## config.mk

```make
export PLATFORM = ihp-sg13g2
export DESIGN_NAME = memory_access_stage
export DESIGN_NICKNAME = d
export VERILOG_FILES = /design/src/rtl/cpu_types_pkg.sv /design/src/rtl/sat_counter.sv /design/src/rtl/memory_access_stage.sv
export SDC_FILE = /design/constraint.sdc
export NUM_CORES = 1
export LEC_CHECK = 0
export BUFFER_PORTS_ARGS = -buffer_cell sg13g2_buf_4
export CAP_MARGIN = 20
export CORE_UTILIZATION = 40
export DETAILED_ROUTE_END_ITERATION = 8
export GPL_TIMING_DRIVEN = 0
export MAX_ROUTING_LAYER = Metal4
export PLACE_DENSITY = 0.73
export SLEW_MARGIN = 30
export SYNTH_ARGS = -nofsm -noshare
export SYNTH_HDL_FRONTEND = slang
export SYNTH_SLANG_ARGS = --single-unit
```

## constraint.sdc

```tcl
create_clock -name CLK -period 1.13 [get_ports CLK]
set_input_delay 0.226 -clock CLK [delete_from_list [all_inputs] [get_ports CLK]]
set_output_delay 0.226 -clock CLK [all_outputs]
set_load 0.01 [all_outputs]
```

## src/rtl/cpu_types_pkg.sv

```systemverilog
`default_nettype none
// +----------------------------------------------------------------------+
// | cpu_types_pkg : shared CPU datapath types (word, pipe latch control)  |
// | Rev 1.0                                                               |
// +----------------------------------------------------------------------+
package cpu_types_pkg;

  typedef logic [31:0] word_t;

  typedef enum logic [1:0] {
    PIPE_ENABLE = 2'd0,
    PIPE_STALL  = 2'd1,
    PIPE_NOP    = 2'd2
  } pipe_state_t;

endpackage
`default_nettype wire

```

## src/rtl/sat_counter.sv

```systemverilog
`default_nettype none
// +----------------------------------------------------------------------+
// | sat_counter : up-counter that sticks at all-ones                      |
// | Rev 1.0                                                               |
// +----------------------------------------------------------------------+
module sat_counter #(
  parameter int WIDTH = 16
) (
  input  logic             CLK,
  input  logic             nRST,
  input  logic             en,
  output logic [WIDTH-1:0] count
);

  localparam logic [WIDTH-1:0] c_one = WIDTH'(1);
  localparam logic [WIDTH-1:0] c_max = '1;

  logic [WIDTH-1:0] r_count;

  always_ff @(posedge CLK or negedge nRST) begin
    if (!nRST) begin
      r_count <= '0;
    end else if (en && (r_count != c_max)) begin
      r_count <= r_count + c_one;
    end
  end

  assign count = r_count;

endmodule
`default_nettype wire

```

## src/rtl/memory_access_stage.sv

```systemverilog
`default_nettype none
// +----------------------------------------------------------------------+
// | memory_access_stage : MEM stage data-cache handshake, stall, fault    |
// | Rev 1.0                                                               |
// +----------------------------------------------------------------------+
module memory_access_stage
  import cpu_types_pkg::*;
(
  input  logic        CLK,
  input  logic        nRST,
  input  logic        m_valid,
  input  logic        m_MemRead,
  input  logic        m_MemWrite,
  input  logic        m_halt,
  input  word_t       m_addr,
  input  word_t       m_rdat2,
  input  logic        dhit,
  input  word_t       dmemload,
  output logic        dmemREN,
  output logic        dmemWEN,
  output word_t       dmemaddr,
  output word_t       dmemstore,
  output word_t       m_dmemload,
  output pipe_state_t mw_state,
  output logic        em_stall,
  output logic        m_fault,
  output logic [15:0] stall_cnt
);

  typedef enum logic [1:0] {
    IDLE   = 2'd0,
    WAIT   = 2'd1,
    HALTED = 2'd2
  } state_t;

  state_t r_state;
  state_t w_next_state;

  logic   r_ren;
  logic   r_wen;
  word_t  r_addr;
  word_t  r_data;
  logic   r_fault;

  logic   w_memop;
  logic   w_is_store;
  logic   w_misaligned;
  logic   w_fault_set;
  logic   w_capture;
  logic   w_cnt_en;

  assign w_memop      = m_valid & (m_MemRead | m_MemWrite);
  assign w_is_store   = m_MemWrite;
  assign w_misaligned = |m_addr[1:0];

  always_ff @(posedge CLK or negedge nRST) begin
    if (!nRST) begin
      r_state <= IDLE;
    end else begin
      r_state <= w_next_state;
    end
  end

  // Request is latched on entry to WAIT so it stays stable however upstream behaves.
  always_ff @(posedge CLK or negedge nRST) begin
    if (!nRST) begin
      r_ren  <= 1'b0;
      r_wen  <= 1'b0;
      r_addr <= '0;
      r_data <= '0;
    end else if (w_capture) begin
      r_ren  <= dmemREN;
      r_wen  <= dmemWEN;
      r_addr <= m_addr;
      r_data <= m_rdat2;
    end
  end

  always_ff @(posedge CLK or negedge nRST) begin
    if (!nRST) begin
      r_fault <= 1'b0;
    end else if (w_fault_set) begin
      r_fault <= 1'b1;
    end
  end

  always_comb begin
    w_next_state = r_state;
    dmemREN      = 1'b0;
    dmemWEN      = 1'b0;
    dmemaddr     = m_addr;
    dmemstore    = m_rdat2;
    m_dmemload   = '0;
    mw_state     = PIPE_ENABLE;
    em_stall     = 1'b0;
    w_fault_set  = 1'b0;
    w_capture    = 1'b0;

    case (r_state)
      IDLE: begin
        if (m_valid && m_halt) begin
          w_next_state = HALTED;
        end else if (w_memop && w_misaligned) begin
          mw_state    = PIPE_NOP;
          w_fault_set = 1'b1;
        end else if (w_memop) begin
          // A simultaneous read+write is treated as a store.
          dmemWEN = w_is_store;
          dmemREN = ~w_is_store;
          if (dhit) begin
            if (!w_is_store) begin
              m_dmemload = dmemload;
            end
          end else begin
            mw_state     = PIPE_STALL;
            em_stall     = 1'b1;
            w_capture    = 1'b1;
            w_next_state = WAIT;
          end
        end
      end

      WAIT: begin
        dmemREN   = r_ren;
        dmemWEN   = r_wen;
        dmemaddr  = r_addr;
        dmemstore = r_data;
        if (dhit) begin
          if (r_ren) begin
            m_dmemload = dmemload;
          end
          w_next_state = IDLE;
        end else begin
          mw_state = PIPE_STALL;
          em_stall = 1'b1;
        end
      end

      HALTED: begin
        mw_state = PIPE_STALL;
        em_stall = 1'b1;
      end

      default: begin
        w_next_state = IDLE;
      end
    endcase

    // Reset kills any outstanding request combinationally, not at the next edge.
    if (!nRST) begin
      dmemREN    = 1'b0;
      dmemWEN    = 1'b0;
      m_dmemload = '0;
    end
  end

  assign w_cnt_en = em_stall & (r_state != HALTED);

  sat_counter #(
    .WIDTH (16)
  ) u_stall_counter (
    .CLK   (CLK),
    .nRST  (nRST),
    .en    (w_cnt_en),
    .count (stall_cnt)
  );

  assign m_fault = r_fault;

endmodule
`default_nettype wire

```

## After elaboration in Yosys (flattened, before gate mapping)

Cells that the tools add are included.

| operators by class | value |
|---|---|
| eq/ne operators | 8 |
| bitwise operators | 5 |
| mux-type cells | 41 |
| reduce and logical (&&, ||, !) cells | 6 |
| add/sub/neg operators | 1 |

Operators with widths:

| cell | count |
|---|---|
| $mux 32 | 10 |
| $pmux 32 s2 | 1 |
| $mux 1 | 18 |
| $add 16x1->16 const B | 1 |
| $ne 16x16->1 const B | 1 |
| $mux 2 | 7 |
| $pmux 2 s3 | 2 |
| $ne 3x3->1 const B | 3 |
| $reduce_and 5->1 | 1 |
| $ne 2x2->1 const B | 2 |
| $pmux 1 s2 | 2 |
| $logic_and 1x1->1 | 3 |
| $pmux 1 s3 | 1 |
| $and 1x1->1 | 2 |
| $eq 2x1->1 const B | 1 |
| $eq 2x2->1 const B | 1 |
| $logic_not 2->1 | 1 |
| $not 1->1 | 2 |
| $reduce_or 2->1 | 1 |
| $or 1x1->1 | 1 |

| storage, ports and cells | value |
|---|---|
| input port bits | 103 |
| register bits after elaboration | 85 |
| output and inout port bits | 118 |

## Longest topological paths before layout

Gate-level depths: netlist (run 1).

| depth | value |
|---|---|
| word-level depth | 8 |
| depth in mapped cells | 8 |
| gate-level depth less buffers | 5 |

## By module

A second synthesis (run 1) with hierarchy kept.

| second synthesis, totals | value |
|---|---|
| cell total of the unflattened synthesis | 354 |
| area, all modules | 8003.2 um^2 |

Modules (own cells, without submodules):

| module | sequential area each (um^2) | cells each | instances | area each (um^2) |
|---|---|---|---|---|
| memory_access_stage | 3380.2 | 286 | 1 | 6682.4 |
| sat_counter | 783.8 | 68 | 1 | 1320.8 |

## Least setup slack after synthesis (run 1)

Ideal clock, no wire load.

| timing | value |
|---|---|
| path kind | input-to-output |
| from | input port m_MemWrite |
| to | output port m_dmemload[0] |
| data required time | 0.904 ns |
| arrival | 1.057 ns |
| buffers on the path | 2 |
| setup slack | -0.153 ns |
| stages on the path | 7 |
| path through | nor3_1 > nand4_1 > a21oi_1 > and2_1 > buf_2 > buf_8 > and2_1 |

| on the way | value |
|---|---|
| longest elaborated chain between the ends | 7 |

Ends and longest elaborated chain:

| what | RTL line | RTL |
|---|---|---|
| start, declared | memory_access_stage.sv:13 | `input logic m_MemWrite,` |
| $mux 32 / $or 1x1->1 (equally long branches) | memory_access_stage.sv:111, memory_access_stage.sv:52 |  |
| $mux 32 / $and 1x1->1 (equally long branches) | memory_access_stage.sv:110, memory_access_stage.sv:52 |  |
| $mux 32 / $logic_and 1x1->1 (equally long branches) | memory_access_stage.sv:106, memory_access_stage.sv:103 |  |
| $mux 32 (*) | memory_access_stage.sv:103 | `end else if (w_memop && w_misaligned) begin` |
| $mux 32 (*) | memory_access_stage.sv:101 | `if (m_valid && m_halt) begin` |
| $pmux 32 s2 (*) | memory_access_stage.sv:99 | `case (r_state)` |
| $mux 32 (*) | memory_access_stage.sv:150 | `if (!nRST) begin` |
| end, declared | memory_access_stage.sv:23 | `output word_t m_dmemload,` |

Every way passes the cells marked *; elsewhere a longest branch is shown, timed or not.

## Worst setup path after layout (run 1)

| timing | value |
|---|---|
| from | register r_state[1] |
| to | output port m_dmemload[15] |

| on the way | value |
|---|---|
| longest elaborated chain between the ends | 3 |

Ends and longest elaborated chain:

| what | RTL line | RTL |
|---|---|---|
| start, declared | memory_access_stage.sv:36 | `state_t r_state;` |
| start signal, assigned | memory_access_stage.sv:60 | `r_state <= w_next_state;` |
| $eq 2x1->1 / $logic_not 2->1 (equally long branches) | memory_access_stage.sv:99 |  |
| $pmux 32 s2 (*) | memory_access_stage.sv:99 |  |
| $mux 32 (*) | memory_access_stage.sv:150 |  |

Marked as above.

==> summary.md, run 1 <==
| Metric | Value |
|---|---|
| Critical path type | `flop to primary output` |
| DRC | `0` |
| Required time of the critical path | `~900 ps` |
| Reg clk slew, reported paths | `around 30 ps` |
| Critical Path, Cell by Cell | `nor2_2 > nand4_1 > a21oi_2 > and2_1 > buf_8 > buf_8 > buf_8 > and2_2 > buf_8` |
| Syn_nets | `approximately 460` |
| CP peak stage delay | `approximately 190 ps` |
| TritonRoute pass-1 iters | `4` |
| CTS root buffer | `buf_8` |
| CP max stage cell | `dfrbpq_2` |
| Worst setup SP type | `flop` |
| Static Leakage | `487.9 nW` |
| Largest net degree at the start of global routing | `17` |
| TritonCTS buffer count | `17` |
| Worst-margin pin slew | `250.1 ps` |
| Final min period | `between 1500 and 2000 ps` |
| Global route total overflow | `0` |
| Max H-tree Level | `4` |
| Flop and latch count out of synthesis | `85` |
| Critical Path AT | `between 1000 and 1500 ps` |
| Storage cell area | `between 4000 and 5000 um2` |
| Synth cell types | `31` |
| Final ANT Viol Nets | `0` |
| # rows | `36` |
| Clk_skew | `~12 ps` |
| Top Family by Delay on Critical Path | `simple AND/OR/NAND/NOR gates` |
| First-pass GRT wire length | `approximately 32 mm` |
| Power Total | `between 8 and 9 mW` |
| Fmax | `639.2 MHz` |
| Final hold slack | `between 100 and 150 ps` |
| # fillers | `728` |
| Initial antenna violation count | `0` |
| Area Growth Syn to Fin | `79.88%` |
| Worst hold path class | `input port to flop` |
| Routability cong. | `between 0.7 and 0.8` |
| CTS tree | `built` |
| IO Pins | `221` |
| Sequential fraction of the synthesis area | `a little over half` |
| Finished Core Util | `about three quarters` |
| DIE AREA | `30930 um2` |
| Pins over their fanout limit | `1` |
| CTS sink count | `85` |
| Die height | `175.9 um` |
| Crit Path Max Fanout | `8` |
| Slew Limit Fails | `0` |
| Final setup violation count | `between 150 and 200` |
| Critical Path End Type | `primary output` |
| Routed WL | `22.21 mm` |
| Worst-Skew Late Latency | `roughly 300 ps` |
| GRT Resource Usage Total | `between 10% and 20%` |
| DR iter-0 viols | `approximately 230` |
| Nets | `just under 800` |
| Worst slack at placement | `-826.1 ps` |
| Core footprint | `~19000 um2` |
| Pwr dens | `between 500 and 600 nW/um2` |
| Final-report hold violation count | `0` |
| Slew headroom | `about nine tenths` |
| Vias/cell | `between 5 and 6` |
| Gate Count Post-Synth | `358` |
| Status | `complete, but fails checks` |
| Clock Path Buffers | `2` |
| RSZ-0062 raised after global routing | `yes` |
| Dpl hpwl | `about 17 mm` |
| Avg Synthesized Cell Area | `22.17 um2` |
| WL/cell | `between 30 and 40 um` |
| Fin crit share | `138.4%` |
| Mapped Area | `slightly below 8000 um2` |
| CP most frequent cell | `buf_8` |
| Violated checks | `fanout limit, setup timing` |
| Final WS setup | `-434.5 ps` |
| Worst path bufs/invs | `4` |
| YS warnings | `1` |
| Tap cells | `0` |
| Die width | `175.9 um` |
| CTS hold repair buffers | `0` |
| Multi-input combinational cell area | `approximately 3600 um2` |
| Peak VDD IR | `~28 mV` |
| Max Cap Viol | `0` |
| I/O Buffers | `220` |
| N_diodes | `0` |
| Vias in the first global route | `~4200` |
| Share of cells above drive strength 1 | `about half` |
| Initial Utilization | `between 40% and 50%` |
| Vias | `between 3000 and 4000` |
## layout by cell type (no fill, tap or decap), types with 2 or more instances in the layout
master,count
a21o_1,3
a21oi_2,9
and2_1,27
and2_2,10
buf_1,38
buf_16,45
buf_2,17
buf_4,200
buf_8,44
dfrbpq_1,83
dfrbpq_2,2
inv_1,18
mux2_1,128
nand2_1,5
nand2_2,7
nand3_1,8
nand3b_1,3
nand4_1,7
nor2_1,5
nor2_2,3
nor2b_2,4
nor3_1,2
nor3_2,2
nor4_2,2
o21ai_1,2
xnor2_1,7
xor2_1,2
## area by class of cell
class / count / area share, %
plain buffers: 19 / 4.766
clock buffers: 17 / 5.249
clock inverters: 11 / 0.4194
inverters: 8 / 0.3432
multi-input cells: 243 / 25.13
flip-flops and latches: 85 / 29.19
repair buffers: 308 / 34.90
## final timing paths
check / cells past startpoint / startpoint / to / slack (ps)
min in group asynchronous: 1 / nRST / u_stall_counter.count[15] / 160
max reg2reg: 10 / r_state[1] / u_stall_counter.count[14] / -220
max: 9 / r_state[1] / m_dmemload[15] / -430
min: 2 / m_addr[23] / r_addr[23] / 120
max in group asynchronous: 3 / nRST / r_addr[25] / 460
min reg2reg: 1 / r_addr[1] / r_addr[1] / 280
## Yosys cell counts, drive strengths merged
master	count	area (um2)
xnor2	7	101.6
and3	1	12.70
nand2b	1	9.072
a21o	3	38.10
mux2	128	2322
nand3b	3	38.10
or3	1	14.52
or2	2	19.96
nand3	8	72.58
nand4	7	76.20
nor2b	4	39.92
a21oi	10	96.16
and2	37	335.7
o21ai	2	18.14
and4	1	14.52
nor4	2	43.55
inv	8	43.55
dfrbpq	85	4164
nor3	4	43.55
xor2	2	29.03
nand2	12	87.09
buf	22	254.0
nor2	8	61.69
## metrics by stage
stage / std cells / setup TNS (ps) / cell area [um2]
finish: 691 / -41860 / 14280
global route: 691 / -52650 / 14280
CTS: 660 / -39650 / 13270
detailed placement: 611 / -76420 / 11410
global placement: 578 / -37400 / 11170
floorplan: 358 / -1661 / 7972
## flip-flops by register name, summed over array words and instances (netlist names)
name                   count
r_ren                      1
r_addr                    32
u_stall_counter.count     16
m_fault                    1
r_data                    32
r_wen                      1
r_state                    2
## power by group
part | internal (mW) | switching (mW) | total [mW]
Clock | 2.15 | 1.03 | 3.18
Combinational | 0.416 | 0.230 | 0.646
Sequential | 4.23 | 0.0551 | 4.29
Total | 6.80 | 1.32 | 8.11
## what timing repair did
action / in CTS / in global routing
resized for setup: 119 / 83
setup endpoints to repair: 168 / 177
gates cloned: 0 / 0
setup buffers: 25 / 40
pin swaps: 23 / 27
## worst register-to-register path: stages, from the launching register on
cell and delay [ps]:
dfrbpq_2 190, buf_1 70, buf_2 80, inv_4 30, nand4_1 130, buf_1 110
a21o_1 120, buf_2 90, buf_8 80, nor4_2 150, mux2_1 200
## cell families (layout without fill, tap and decap cells)
kind of cell	after synthesis	after routing	share of synthesized area, %
AOI/OAI and AO/OA	15	15	1.920
xor gates and xnor gates	9	9	1.646
buffers and inverters	30	363	3.749
DFF	85	85	52.47
muxes	128	128	29.26
and+or+nand+nor	91	91	10.95
## metal layers
metal | routed length, um | part of all wire (%) | up-vias | global-route usage (%)
Metal5 | 0 | 0 | - | -
Metal4 | 176 | 0.79 | 0 | 0.04383
Metal3 | 8923 | 40 | 36 | 13.88
Metal2 | 13110 | 59 | 1888 | 24.47
Metal1 | - | - | 1983 | -
Power figures use the tool's default switching activity.
==> run 2: changes to the inputs <==
- TNS_END_PERCENT: unset -> 30
==> summary.md, run 2 (synthesis results as in run 1) <==
| Metric | Value |
|---|---|
| I/O Buffers | `220 (unchanged)` |
| Worst r2r src | `r_state[1]` |
| Routability cong. | `0.7016 (-0.48%)` |
| Reg clk slew, reported paths | `30 ps (about the same)` |
| Max Cap Viol | `0 (unchanged)` |
| Max H-tree Level | `4 (unchanged)` |
| Commonest non-fill, non-tap cell in the layout | `buf_4` |
| Vias | `3600 (-7.9%)` |
| Slew Limit Fails | `0 (unchanged)` |
| Reg power frac | `53.4% (+0.5 points)` |
| Static Leakage | `521.8 nW (+6.9%)` |
| Switch share | `15.47% (-0.75 points)` |
| Critical Path, Cell by Cell | `nor2_2 > nand4_1 > a21oi_2 > and2_2 > buf_8 > buf_8 > buf_16 > and2_1 > buf_4` |
| Worst slack at placement | `-650.6 ps (+175.5 ps)` |
| Clock group share of total power | `38.8% (-0.4 points)` |
| Worst-margin pin slew | `246.1 ps (-4.019 ps)` |
| Core footprint | `19070 um2 (unchanged)` |
| Vias/cell | `5.405 (-4.4%)` |
| Worst-Skew Late Latency | `290 ps (about the same)` |
| Worst hold path class | `input port to flop` |
| Fmax | `638.3 MHz (-0.13%)` |
| Critical path type | `flop to primary output` |
| Storage cell area | `4180 um2 (+0.30%)` |
| First-pass GRT wire length | `30.56 mm (-4.9%)` |
| Worst path bufs/invs | `4 (unchanged)` |
| Worst hold path depth | `3 (+1)` |
| Part of the power in combinational logic | `7.9% (about the same)` |
| Power Total | `8.042 mW (-0.88%)` |
| Clk_skew | `3.678 ps (-8.444 ps)` |
| Status | `complete, but fails checks` |
| Required time of the critical path | `900 ps (about the same)` |
| Slew headroom | `90.19% (+0.16 points)` |
| Commonest non-fill, non-tap cells in the layout | `buf_4 (209), mux2_1 (128), dfrbpq_1 (76), buf_8 (35), buf_1 (33)` |
| Largest net degree at the start of global routing | `17 (unchanged)` |
| Pins over their fanout limit | `1 (unchanged)` |
| Net Switching | `1.244 mW (-5.4%)` |
| CP peak stage delay | `190 ps (about the same)` |
| Multi-input combinational cell area | `3525 um2 (-1.7%)` |
| Area Growth Syn to Fin | `68.59%` |
| CP max stage cell | `dfrbpq_2` |
| Final ANT Viol Nets | `0 (unchanged)` |
| IO Pins | `221 (unchanged)` |
| RSZ-0062 raised after global routing | `yes` |
| Initial antenna violation count | `0 (unchanged)` |
| DIE AREA | `30930 um2 (unchanged)` |
| Top Family by Delay on Critical Path | `simple AND/OR/NAND/NOR gates` |
| Critical Path End Type | `primary output` |
| WL/cell | `31.10 um (-3.2%)` |
| Vias in the first global route | `4045 (-3.6%)` |
| Worst hold endpoint | `r_state[1]` |
| Worst reg-to-reg setup slack | `-220 ps (about the same)` |
| Final-report hold violation count | `0 (unchanged)` |
| Tap cells | `0 (unchanged)` |
| Pint | `6.797 mW (about the same)` |
| RR Endpoint | `r_addr[23]` |
| TritonCTS buffer count | `17 (unchanged)` |
| Nets | `760 (-3.2%)` |
| Violated checks | `fanout limit, setup timing` |
| TritonRoute pass-1 iters | `4 (unchanged)` |
| Global route total overflow | `0 (unchanged)` |
| Peak VDD IR | `15.21 mV (-46%)` |
| Final WS setup | `-436.6 ps (-2.072 ps)` |
| Clock Path Buffers | `2 (unchanged)` |
| Final TNS setup | `-43860 ps (-2006 ps)` |
| Die height | `175.9 um (unchanged)` |
| CP most frequent cell | `buf_8` |
| CTS tree | `built` |
| Final min period | `1567 ps (+2.072 ps)` |
| Pwr dens | `601.1 nW/um2 (+5.8%)` |
| Fin crit share | `138.6% (+0.18 points)` |
| DRC | `0 (unchanged)` |
| N_diodes | `0 (unchanged)` |
| Routed WL | `20.71 mm (-6.7%)` |
| CTS root buffer | `buf_8` |
| Initial Utilization | `41.61% (unchanged)` |
| Worst setup SP type | `flop` |
| Final setup violation count | `164 (-9.4%)` |
| Critical Path AT | `1340 ps (about the same)` |
| Final hold slack | `119.5 ps (-2.734 ps)` |
| Worst Reg-to-Reg Cells | `11 (+1)` |
| Dpl hpwl | `16.61 mm (-0.64%)` |
| Die width | `175.9 um (unchanged)` |
| DR iter-0 viols | `157 (-31%)` |
| Hold Startpoint | `m_valid` |
| CTS sink count | `85 (unchanged)` |
| Share of cells above drive strength 1 | `48.05% (-2.3 points)` |
| Crit Path Max Fanout | `8 (unchanged)` |
| Finished Core Util | `70.15% (-4.7 points)` |
| GRT Resource Usage Total | `12.42% (-0.48 points)` |
| # rows | `36 (unchanged)` |
| # fillers | `783 (+7.6%)` |
run 2: cell types whose count changed in the layout (fill, tap and decap cells not counted), moves of 5 or more:
cell,before,now
buf_16,45,30
dfrbpq_1,83,76
buf_4,200,209
buf_8,44,35
nand2_1,5,11
buf_2,17,12
nand2_2,7,1
buf_1,38,33
a21oi_2,9,3
dfrbpq_2,2,9
a21oi_1,1,7
run 2: power by group through the flow:
stage	Sequential [mW]	Clock (mW)	Combinational, mW
3_3_place_gp	4.32	0	0.604
5_1_grt	4.30	3.26	0.681
6_report	4.29	3.12	0.635
4_1_cts	4.29	3.16	0.636
2_1_floorplan	4.31	0	0.163
3_5_place_dp	4.32	0	0.631
run 2: worst max-delay path by stage:
stage | from | end | depth (start not counted)
floorplan | m_valid | m_dmemload[0] | 7
global placement | nRST | m_dmemload[2] | 8
detailed placement | m_valid | r_addr[28] | 10
CTS | r_state[1] | m_dmemload[2] | 9
global route | r_state[1] | m_dmemload[24] | 9
finish | r_state[1] | m_dmemload[24] | 9
run 2: routing by layer:
layer   vias to the layer above  global-route usage, %  wire, um
Metal3                       22                  15.00      9733
Metal1                     1931                      -         -
Metal5                        -                      -         0
Metal4                        0                      0       143
Metal2                     1647                  21.48     10840
run 2: area by class of cell:
class | count | share of cell area [%]
buffer | 22 | 3.797
clock buffer | 17 | 5.601
clock inverter | 11 | 0.4475
inverter | 8 | 0.3390
multi-input combinational | 243 | 26.35
sequential | 85 | 31.24
timing repair buffer | 280 | 32.22
run 2: worst register-to-register path, stage by stage, from the launching register on:
cell,delay (ps)
dfrbpq_2,190
nor2_2,60
buf_1,70
buf_1,60
and2_2,110
nand4_1,90
buf_2,140
buf_4,100
buf_8,90
buf_4,90
buf_8,90
mux2_1,140
run 2: what timing repair did:
item,in CTS,in global routing
resized for setup,91,48
hold buffers,0,0
setup buffers,23,12
pin swaps,13,11
setup endpoints to repair,185,184
run 2: metrics by stage:
step | instance area [um2] | instances
after global placement | 11160 | 578
after detailed placement | 11400 | 611
final | 13380 | 666
after CTS | 12870 | 660
after floorplan | 7963 | 358
after global routing | 13380 | 666
==> run 3: changes to the inputs <==
- SETUP_SLACK_MARGIN: unset -> 0.5
==> summary.md, run 3 (synthesis results as in run 1) <==
| Metric | Value |
|---|---|
| Pins over their fanout limit | `1 (unchanged)` |
| Required time of the critical path | `900 ps (about the same)` |
| Tap cells | `0 (unchanged)` |
| DRC | `0 (unchanged)` |
| Critical Path End Type | `primary output` |
| Routed wl Metal3 | `8.941 mm (-8.1%)` |
| Max Cap Viol | `0 (unchanged)` |
| Commonest non-fill, non-tap cell in the layout | `buf_4` |
| # fillers | `738 (-5.7%)` |
| Nets | `777 (+2.2%)` |
| Area Growth Syn to Fin | `77.57%` |
| Wl on Metal2 | `12.90 mm (+19%)` |
| IO Pins | `221 (unchanged)` |
| Vias | `3882 (+7.8%)` |
| Critical path origin | `r_state[1]` |
| Static Leakage | `502.5 nW (-3.7%)` |
| Routed WL | `22.19 mm (+7.1%)` |
| Core footprint | `19070 um2 (unchanged)` |
| Reg clk slew, reported paths | `30 ps (about the same)` |
| CTS tree | `built` |
| GRT Resource Usage Total | `12.73% (+0.31 points)` |
| TritonRoute pass-1 iters | `4 (unchanged)` |
| Final-report hold violation count | `0 (unchanged)` |
| Final ANT Viol Nets | `0 (unchanged)` |
| DR iter-0 viols | `229 (+46%)` |
| Metal4 Usage GRT | `0.01461% (+0.015 points)` |
| Metal4 WL post-DR | `347 um (+140%)` |
| Worst reg-to-reg setup slack | `-400 ps (-180 ps)` |
| Vias/cell | `5.651 (+4.5%)` |
| Global route total overflow | `0 (unchanged)` |
| Status | `complete, but fails checks` |
| Final setup violation count | `172 (+4.9%)` |
| Slew Limit Fails | `0 (unchanged)` |
| Worst r2r src | `r_state[1]` |
| RSZ-0062 raised after global routing | `yes` |
| Dpl hpwl | `16.36 mm (-1.5%)` |
| Critical Path AT | `1470 ps (+130 ps)` |
| Clock group share of total power | `39.3% (+0.5 points)` |
| Violated checks | `fanout limit, setup timing` |
| Largest net degree at the start of global routing | `17 (unchanged)` |
| Switch share | `15.88% (+0.41 points)` |
| TritonCTS buffer count | `17 (unchanged)` |
| Net Switching | `1.296 mW (+4.1%)` |
| Initial Utilization | `41.61% (unchanged)` |
| Crit Path Max Fanout | `3 (-5)` |
| Fin crit share | `150.5% (+12 points)` |
| Initial antenna violation count | `0 (unchanged)` |
| Commonest non-fill, non-tap cells in the layout | `buf_4 (185), mux2_1 (128), dfrbpq_1 (68), buf_8 (52), buf_1 (47)` |
| Worst-margin pin slew | `274.9 ps (+28.84 ps)` |
| I/O Buffers | `220 (unchanged)` |
| Final WS setup | `-570.6 ps (-134.0 ps)` |
| N_diodes | `0 (unchanged)` |
| Part of the power in combinational logic | `8.1% (+0.2 points)` |
| Vias in the first global route | `4232 (+4.6%)` |
| Worst-Skew Late Latency | `290 ps (about the same)` |
| Routability cong. | `0.6969 (-0.67%)` |
| Peak VDD IR | `19.99 mV (+31%)` |
| DIE AREA | `30930 um2 (unchanged)` |
| Max H-tree Level | `4 (unchanged)` |
| CTS sink count | `85 (unchanged)` |
| Final min period | `1701 ps (+134.0 ps)` |
| Pint | `6.862 mW (+0.95%)` |
| Worst setup SP type | `flop` |
| Busiest layer in global routing | `Metal2` |
| Die width | `175.9 um (unchanged)` |
| Die height | `175.9 um (unchanged)` |
| WL/cell | `32.30 um (+3.9%)` |
| Share of cells above drive strength 1 | `49.20% (+1.2 points)` |
| Metal2 GRT Util | `24.37% (+2.9 points)` |
| Critical path type | `flop to primary output` |
| Worst hold path class | `input port to flop` |
| Pwr dens | `578.9 nW/um2 (-3.7%)` |
| Final TNS setup | `-54950 ps (-11090 ps)` |
| GRT Metal3 Usage | `13.55% (-1.4 points)` |
| # rows | `36 (unchanged)` |
| Final hold slack | `132.1 ps (+12.63 ps)` |
| Clock Path Buffers | `2 (unchanged)` |
| First-pass GRT wire length | `31.73 mm (+3.8%)` |
| Fmax | `588.0 MHz (-7.9%)` |
| Hold Startpoint | `m_rdat2[27]` |
| Worst slack at placement | `-667.4 ps (-16.86 ps)` |
| Reg power frac | `52.7% (-0.7 points)` |
| Clk_skew | `3.914 ps (+0.2358 ps)` |
| Slew headroom | `89.04% (-1.1 points)` |
| CTS root buffer | `buf_8` |
==> run 3: worst max-delay path, stage by stage, from the launching register on <==
cell and delay (ps):
dfrbpq_2 190, nor2_2 70, nand4_1 170, buf_1 110, buf_1 70, buf_1 70, buf_1 60, buf_1 70
buf_1 70, buf_1 60, buf_1 70, a21oi_2 80, buf_8 90
==> run 3: metal layers <==
layer,vias to the layer above,share of wire (%)
Metal1,1963,-
Metal4,0,1.6
Metal2,1862,58
Metal3,57,40
Metal5,-,0
==> run 3: final timing paths <==
path | end | cells after the start
hold / removal | r_data[27] | 2
max in group asynchronous | r_data[18] | 4
setup / recovery | m_dmemload[4] | 12
min in group asynchronous | r_addr[1] | 2
hold reg to reg | r_addr[0] | 1
setup reg to reg | u_stall_counter.count[11] | 12
==> run 3: final cells by class <==
| type | count | area [um2] | share of cell area (%) |
|---|---|---|---|
| clock inverter | 11 | 59.88 | 0.4249 |
| buffer | 22 | 667.7 | 4.738 |
| timing repair buffer | 297 | 4803 | 34.08 |
| clock buffer | 21 | 778.4 | 5.523 |
| multi-input combinational | 243 | 3540 | 25.12 |
| inverter | 8 | 48.99 | 0.3476 |
| sequential | 85 | 4195 | 29.77 |
==> run 3: per-stage QoR <==
step / instances / util, % / total power [mW] / cell area (um2)
after floorplan: 358 / - / 4.477 / 8136
after global placement: 578 / 59.40 / 4.921 / 11330
after detailed placement: 610 / 60.62 / 4.945 / 11560
after CTS: 672 / 71.20 / 8.189 / 13580
final: 687 / 73.89 / 8.158 / 14090
after global routing: 687 / 73.89 / 8.382 / 14090
==> run 3: what timing repair did <==
item,CTS,global route
resized for setup,128,53
pin swaps,14,12
setup endpoints to repair,222,214
setup buffers,30,15
hold endpoints to repair,0,0
hold buffers,0,0
==> run 3: power groups by stage <==
stage / clock network, mW / logic, mW / registers, mW
after global placement: 0 / 0.603 / 4.32
after global routing: 3.37 / 0.704 / 4.31
after floorplan: 0 / 0.163 / 4.31
final: 3.20 / 0.657 / 4.30
after detailed placement: 0 / 0.624 / 4.32
after CTS: 3.24 / 0.652 / 4.30
